<file path="config.mk">
export PLATFORM = asap7
export DESIGN_NAME = uart_tx_fifo
export DESIGN_NICKNAME = d
export VERILOG_FILES = /design/src/rtl/uart_tx_fifo.sv
export SDC_FILE = /design/constraint.sdc
export NUM_CORES = 1
export LEC_CHECK = 0
export BUFFER_PORTS_ARGS = -buffer_cell BUFx3_ASAP7_75t_R
export CAP_MARGIN = 0
export CORE_MARGIN = 2
export CORE_UTILIZATION = 30
export CORNER = TC
export CTS_BUF_LIST = BUFx16f_ASAP7_75t_R
export DETAILED_ROUTE_END_ITERATION = 12
export SYNTH_ARGS = -nofsm -noshare
export SYNTH_HDL_FRONTEND = slang
export SYNTH_SLANG_ARGS = --single-unit
</file>
<file path="constraint.sdc">
# times in ps, capacitances in fF
create_clock -name i_clk -period 642 [get_ports i_clk]
set_input_delay 96.3 -clock i_clk [delete_from_list [all_inputs] [get_ports i_clk]]
set_output_delay 96.3 -clock i_clk [all_outputs]
set_load 0.5 [all_outputs]
</file>
<file path="src/rtl/uart_tx_fifo.sv">
// Buffered 8N1 UART transmitter: a circular byte FIFO feeding a
// start/data/stop serializer. All outputs come straight from registers.
module uart_tx_fifo #(
    parameter logic [23:0] CLOCKS_PER_BAUD = 24'd104,
    parameter int unsigned LGFIFO          = 4
) (
    input  logic              i_clk,
    input  logic              i_reset,
    input  logic              i_stb,
    input  logic [7:0]        i_data,
    output logic              o_busy,
    output logic [LGFIFO:0]   o_fill,
    output logic              o_idle,
    output logic              o_uart_tx
);

    typedef enum logic [1:0] {
        ST_IDLE  = 2'd0,
        ST_START = 2'd1,
        ST_DATA  = 2'd2,
        ST_STOP  = 2'd3
    } state_t;

    localparam int unsigned       DEPTH       = 32'd1 << LGFIFO;
    localparam logic [LGFIFO:0]   FILL_FULL_C = (LGFIFO + 1)'(DEPTH);
    localparam logic [LGFIFO:0]   FILL_ONE_C  = (LGFIFO + 1)'(32'd1);
    localparam logic [LGFIFO:0]   FILL_ZERO_C = (LGFIFO + 1)'(32'd0);
    localparam logic [LGFIFO-1:0] PTR_ONE_C   = LGFIFO'(32'd1);
    localparam logic [LGFIFO-1:0] PTR_ZERO_C  = LGFIFO'(32'd0);
    localparam logic [23:0]       BAUD_LAST_C = CLOCKS_PER_BAUD - 24'd1;

    // FIFO storage and bookkeeping
    logic [7:0]        mem_q [DEPTH];
    logic [LGFIFO-1:0] wr_ptr_q, wr_ptr_d;
    logic [LGFIFO-1:0] rd_ptr_q, rd_ptr_d;
    logic [LGFIFO:0]   fill_q, fill_d;
    logic              busy_q, busy_d;
    logic              idle_q, idle_d;

    // Serializer state
    state_t            state_q, state_d;
    logic [23:0]       baud_q, baud_d;
    logic [2:0]        bit_idx_q, bit_idx_d;
    logic [7:0]        shift_q, shift_d;
    logic              tx_q, tx_d;

    logic              push_s;
    logic              pop_s;
    logic [7:0]        head_s;

    // A write is taken only when the registered full flag was low before the edge
    assign push_s = i_stb && !busy_q;
    assign head_s = mem_q[rd_ptr_q];

    // Serializer next-state: baud countdown, bit sequencing and FIFO pops
    always_comb begin
        state_d   = state_q;
        baud_d    = baud_q;
        bit_idx_d = bit_idx_q;
        shift_d   = shift_q;
        tx_d      = tx_q;
        pop_s     = 1'b0;
        case (state_q)
            ST_IDLE: begin
                tx_d = 1'b1;
                if (fill_q != FILL_ZERO_C) begin
                    pop_s   = 1'b1;
                    shift_d = head_s;
                    tx_d    = 1'b0;
                    baud_d  = BAUD_LAST_C;
                    state_d = ST_START;
                end else begin
                    state_d = ST_IDLE;
                end
            end
            ST_START: begin
                if (baud_q == 24'd0) begin
                    tx_d      = shift_q[0];
                    baud_d    = BAUD_LAST_C;
                    bit_idx_d = 3'd0;
                    state_d   = ST_DATA;
                end else begin
                    baud_d = baud_q - 24'd1;
                end
            end
            ST_DATA: begin
                if (baud_q == 24'd0) begin
                    baud_d = BAUD_LAST_C;
                    if (bit_idx_q == 3'd7) begin
                        tx_d    = 1'b1;
                        state_d = ST_STOP;
                    end else begin
                        // shift_q[0] is on the line; expose the next bit
                        shift_d   = {1'b0, shift_q[7:1]};
                        tx_d      = shift_q[1];
                        bit_idx_d = bit_idx_q + 3'd1;
                    end
                end else begin
                    baud_d = baud_q - 24'd1;
                end
            end
            ST_STOP: begin
                if (baud_q == 24'd0) begin
                    if (fill_q != FILL_ZERO_C) begin
                        // chain straight into the next start bit, no idle gap
                        pop_s   = 1'b1;
                        shift_d = head_s;
                        tx_d    = 1'b0;
                        baud_d  = BAUD_LAST_C;
                        state_d = ST_START;
                    end else begin
                        tx_d    = 1'b1;
                        state_d = ST_IDLE;
                    end
                end else begin
                    baud_d = baud_q - 24'd1;
                end
            end
            default: begin
                tx_d    = 1'b1;
                state_d = ST_IDLE;
            end
        endcase
    end

    // FIFO next-state: pointer advance, fill count and registered status flags
    always_comb begin
        wr_ptr_d = wr_ptr_q;
        rd_ptr_d = rd_ptr_q;
        fill_d   = fill_q;
        if (push_s) begin
            wr_ptr_d = wr_ptr_q + PTR_ONE_C;
        end else begin
            wr_ptr_d = wr_ptr_q;
        end
        if (pop_s) begin
            rd_ptr_d = rd_ptr_q + PTR_ONE_C;
        end else begin
            rd_ptr_d = rd_ptr_q;
        end
        case ({push_s, pop_s})
            2'b10:   fill_d = fill_q + FILL_ONE_C;
            2'b01:   fill_d = fill_q - FILL_ONE_C;
            default: fill_d = fill_q;
        endcase
        busy_d = (fill_d == FILL_FULL_C);
        idle_d = (fill_d == FILL_ZERO_C) && (state_d == ST_IDLE);
    end

    // FIFO data array; no reset needed since pointers gate every read
    always_ff @(posedge i_clk) begin
        if (push_s && !i_reset) begin
            mem_q[wr_ptr_q] <= i_data;
        end
    end

    // State registers with synchronous reset; reset aborts any frame in flight
    always_ff @(posedge i_clk) begin
        if (i_reset) begin
            wr_ptr_q  <= PTR_ZERO_C;
            rd_ptr_q  <= PTR_ZERO_C;
            fill_q    <= FILL_ZERO_C;
            busy_q    <= 1'b0;
            idle_q    <= 1'b1;
            state_q   <= ST_IDLE;
            baud_q    <= 24'd0;
            bit_idx_q <= 3'd0;
            shift_q   <= 8'd0;
            tx_q      <= 1'b1;
        end else begin
            wr_ptr_q  <= wr_ptr_d;
            rd_ptr_q  <= rd_ptr_d;
            fill_q    <= fill_d;
            busy_q    <= busy_d;
            idle_q    <= idle_d;
            state_q   <= state_d;
            baud_q    <= baud_d;
            bit_idx_q <= bit_idx_d;
            shift_q   <= shift_d;
            tx_q      <= tx_d;
        end
    end

    assign o_busy    = busy_q;
    assign o_fill    = fill_q;
    assign o_idle    = idle_q;
    assign o_uart_tx = tx_q;

endmodule

</file>
==> results.py <==
metrics = {
    "clocking": {
        "cts_made_buffers": 17,
        "cts_root_buf": "BUFx16f",
        "post_cts_resized": 0,
        "cts_setup_buffers": 0,
        "htreeDepth": 4,
        "cts_hold_buf": 0,
        "cts_tree": "done",
        "clk_path_buf_depth": 2,
        "numClockSinks": 185,
        "clock_latency_ps": 65,
        "path_clk_slew_ps": 13,
    },
    "sta": {
        "finalHoldViolCount": 0,
        "setup_viol": 0,
        "rsz0062_at_grt": "no",
        "report.final.slew_viol_count": 0,
        "tightestPinTransition_ps": 154,
        "max-slew-margin-rel": 0.518,
        "skew_ps": 10.8,
        "tns_ps": 0,
        "fin_crit_sh": 0.838,
        "fmax_mhz": 1860,
        "layout_min_cycle_time_ps": 538,
    },
    "cells_and_area": {
        "diodes": 0,
        "final_util": 0.327,
        "drive_gt1_frac": 0.280,
        "nets": 1064,
        "syn_to_final_growth_pct": 6.58,
    },
    "worst_setup_path": {
        "worst-setup-path-type": "flop to flop",
        "max_stage_delay_ps": 77,
        "reg2reg_depth": 12,
        "worst_ep_required_time_ps": 690,
        "end_kind": "flop",
        "r2r-end": "o_busy",
        "r2r_start": "baud_q[0]",
        "r2r_slack_ps": 104,
        "cp_cell_sequence": "AND4x2, NAND3x1, OR4x2, NAND2x1, AND2x2, FAx1, AND3x1, AND5x1, AO21x1, OR4x2, AND3x4, AND4x2",
        "cpMaxStageDelayCell": "DFFHQNx1",
        "crit_path_start_kind": "flop",
        "cp_max_fo": 8,
        "worstPathArrival_ps": 586,
    },
    "routing": {
        "avgViaCountPerCell": 7.36,
        "top_layer": "M5",
        "wl_m2_mm": 1.24,
        "drt_iter0_drc": 164,
        "drt_wl_total_mm": 2.64,
        "wl_m4_um": 193,
        "first_pass_iters": 4,
        "routedWlPerCell_um": 2.17,
        "drcViolationCount": 0,
        "detail-route-antenna-nets": 0,
        "vias": 8972,
        "dr_wl_m3_mm": 1.19,
    },
    "synthesis": {
        "ys_seq_area_frac": 0.401,
        "yosys.area.top_type": "DFFHQNx1",
        "syn_nets": 1094,
        "netlist.area_leader.share": 0.401,
        "yosys_register_bits": 185,
        "syn_inst": 1082,
        "syn_area_per_cell_um2": 0.124,
        "netlist_top_cells_area": "DFFHQNx1, NAND2x1, OA21x2",
        "netlist_area_um2": 135,
        "ys_types": 39,
        "yosysWarnings": 1,
    },
    "grt": {
        "grt_usage": 0.0503,
        "grt_pass1_vias": 7926,
        "grt_max_degree": 52,
        "grt_pass1_wl_mm": 4.15,
        "grt-ovfl-total": 0,
    },
    "floorplanning": {
        "io-pin-count": 19,
        "fp.dieH_um": 25.2,
        "die_area_um2": 634,
        "die_x_um": 25.2,
        "rows": 77,
        "initial_utilization": 0.306,
        "design.core.area_um2": 439,
    },
    "min_path": {
        "hold_start": "bit_idx_q[2]",
        "worstHoldEndpoint": "bit_idx_q[2]",
        "hold_class": "flop to flop",
        "hold_depth": 1,
    },
    "flow_run": {
        "drv_cap": 0,
    },
    "placement": {
        "portBuffers": 18,
        "gp_congestion": 0.559,
        "dp_hpwl_mm": 1.71,
    },
    "power_and_ir_drop": {
        "peakVddDrop_mv": 3.59,
        "p_per_area_nw_per_um2": 10600,
        "p_leak_uw": 0.132,
    },
    "outcome": {
        "status": "finished clean",
    },
}
[placed cells by master, fill, tap and decap left out, types with 5 or more instances in the layout]
cell type  Yosys  routed
XNOR2x2        8       8
OR4x1          5       5
AND2x2        25      25
NOR2x1        69      69
INVx1        106     106
AND4x1        10      10
OA21x2        99      99
OR2x2          8       8
BUFx3          0      26
OA211x2       79      79
DFFHQNx1     185     184
NAND2x1      157     157
AO21x1        95      95
AND3x1        43      43
AOI21x1       15      15
OR3x1         58      58
AND5x1         6       6
AOI211x1       5       5
BUFx16f        0      17
[state kept, by name, summed over array words and instances (netlist names), named ones only]
| name | cells |
|---|---|
| state_q | 2 |
| o_fill | 5 |
| mem_q | 128 |
| o_idle | 1 |
| o_uart_tx | 1 |
| baud_q | 24 |
| rd_ptr_q | 4 |
| wr_ptr_q | 4 |
| bit_idx_q | 3 |
| o_busy | 1 |
| shift_q | 8 |
[critical path: cells and delay by family, from the launching register on]
| family | cells | cell delay (ps) |
|---|---|---|
| flops | 1 | 77 |
| compound gates | 1 | 17 |
| fa+ha+maj | 1 | 76 |
| simple gates | 10 | 354 |
[per-layer routing]
| layer | up-vias | global-route usage |
|---|---|---|
| M7 | - | 0 |
| M4 | 31 | 0.0156 |
| M1 | 3579 | - |
| M2 | 5015 | 0.130 |
| M6 | 0 | 0 |
| M3 | 347 | 0.0919 |
| M5 | 0 | 0.00836 |
[final cells by class]
cell class | count | area (µm²)
fillers | 2006 | 296
clock buffers | 17 | 5.45
multi-input cells | 713 | 69.9
repair buffers | 28 | 2.57
flip-flops and latches | 185 | 54.0
inverters | 107 | 4.69
clock inverters | 15 | 2.27
well taps | 154 | 4.49
[how the worst max path moves through the flow]
stage	to	cells past startpoint	startpoint
final	o_busy	12	baud_q[0]
after global routing	o_busy	12	baud_q[0]
after CTS	o_busy	12	baud_q[0]
after detailed placement	o_busy	12	baud_q[0]
after global placement	o_busy	12	baud_q[0]
after floorplan	o_busy	12	o_fill[2]
[metrics by stage]
| step | total power [µW] | hold WS [ps] | cells | area [µm²] | setup slack (ps) |
|---|---|---|---|---|---|
| 2_1_floorplan | 1130 | 54.2 | 1082 | 135 | 133 |
| 3_3_place_gp | 1190 | 56.0 | 1187 | 136 | 105 |
| 3_5_place_dp | 1180 | 56.5 | 1187 | 136 | 101 |
| 4_1_cts | 1530 | 56.6 | 1219 | 143 | 105 |
| 5_1_grt | 1580 | 58.0 | 1219 | 143 | 90.6 |
| 6_report | 1530 | 56.6 | 1219 | 143 | 104 |
[cells in the mapped netlist (all sizes together)]
master	number
OR3	58
AO32	2
AOI211	5
AO21	95
OR2	8
AND2	27
NOR3	1
OA21	99
OR4	7
NOR2	69
AND3	46
INV	107
OAI22	1
AND4	14
XNOR2	8
BUF	77
NAND2	158
FA	1
AO31	1
OAI21	4
NAND3	3
DFFHQN	185
AOI21	15
OA211	79
AND5	7
OR5	1
AO221	1
XOR2	3
[where the power goes]
| part | leakage, µW | switching, µW | total [µW] | internal [µW] |
|---|---|---|---|---|
| clock | 0.0104 | 156 | 350 | 194 |
| combinational | 0.0813 | 307 | 637 | 330 |
| sequential | 0.0405 | 68.8 | 540 | 471 |
[logic make-up after synthesis]
group | count (synthesis) | synth area share
AND/OR/NAND/NOR | 399 | 0.271
buffers and inverters | 184 | 0.0792
flip-flops | 185 | 0.401
XOR/XNOR | 11 | 0.0131
adder cells (fa/ha/maj) | 1 | 0.00152
AO/OA/AOI/OAI | 302 | 0.234
Note: power is estimated with default switching activity, not from simulation.
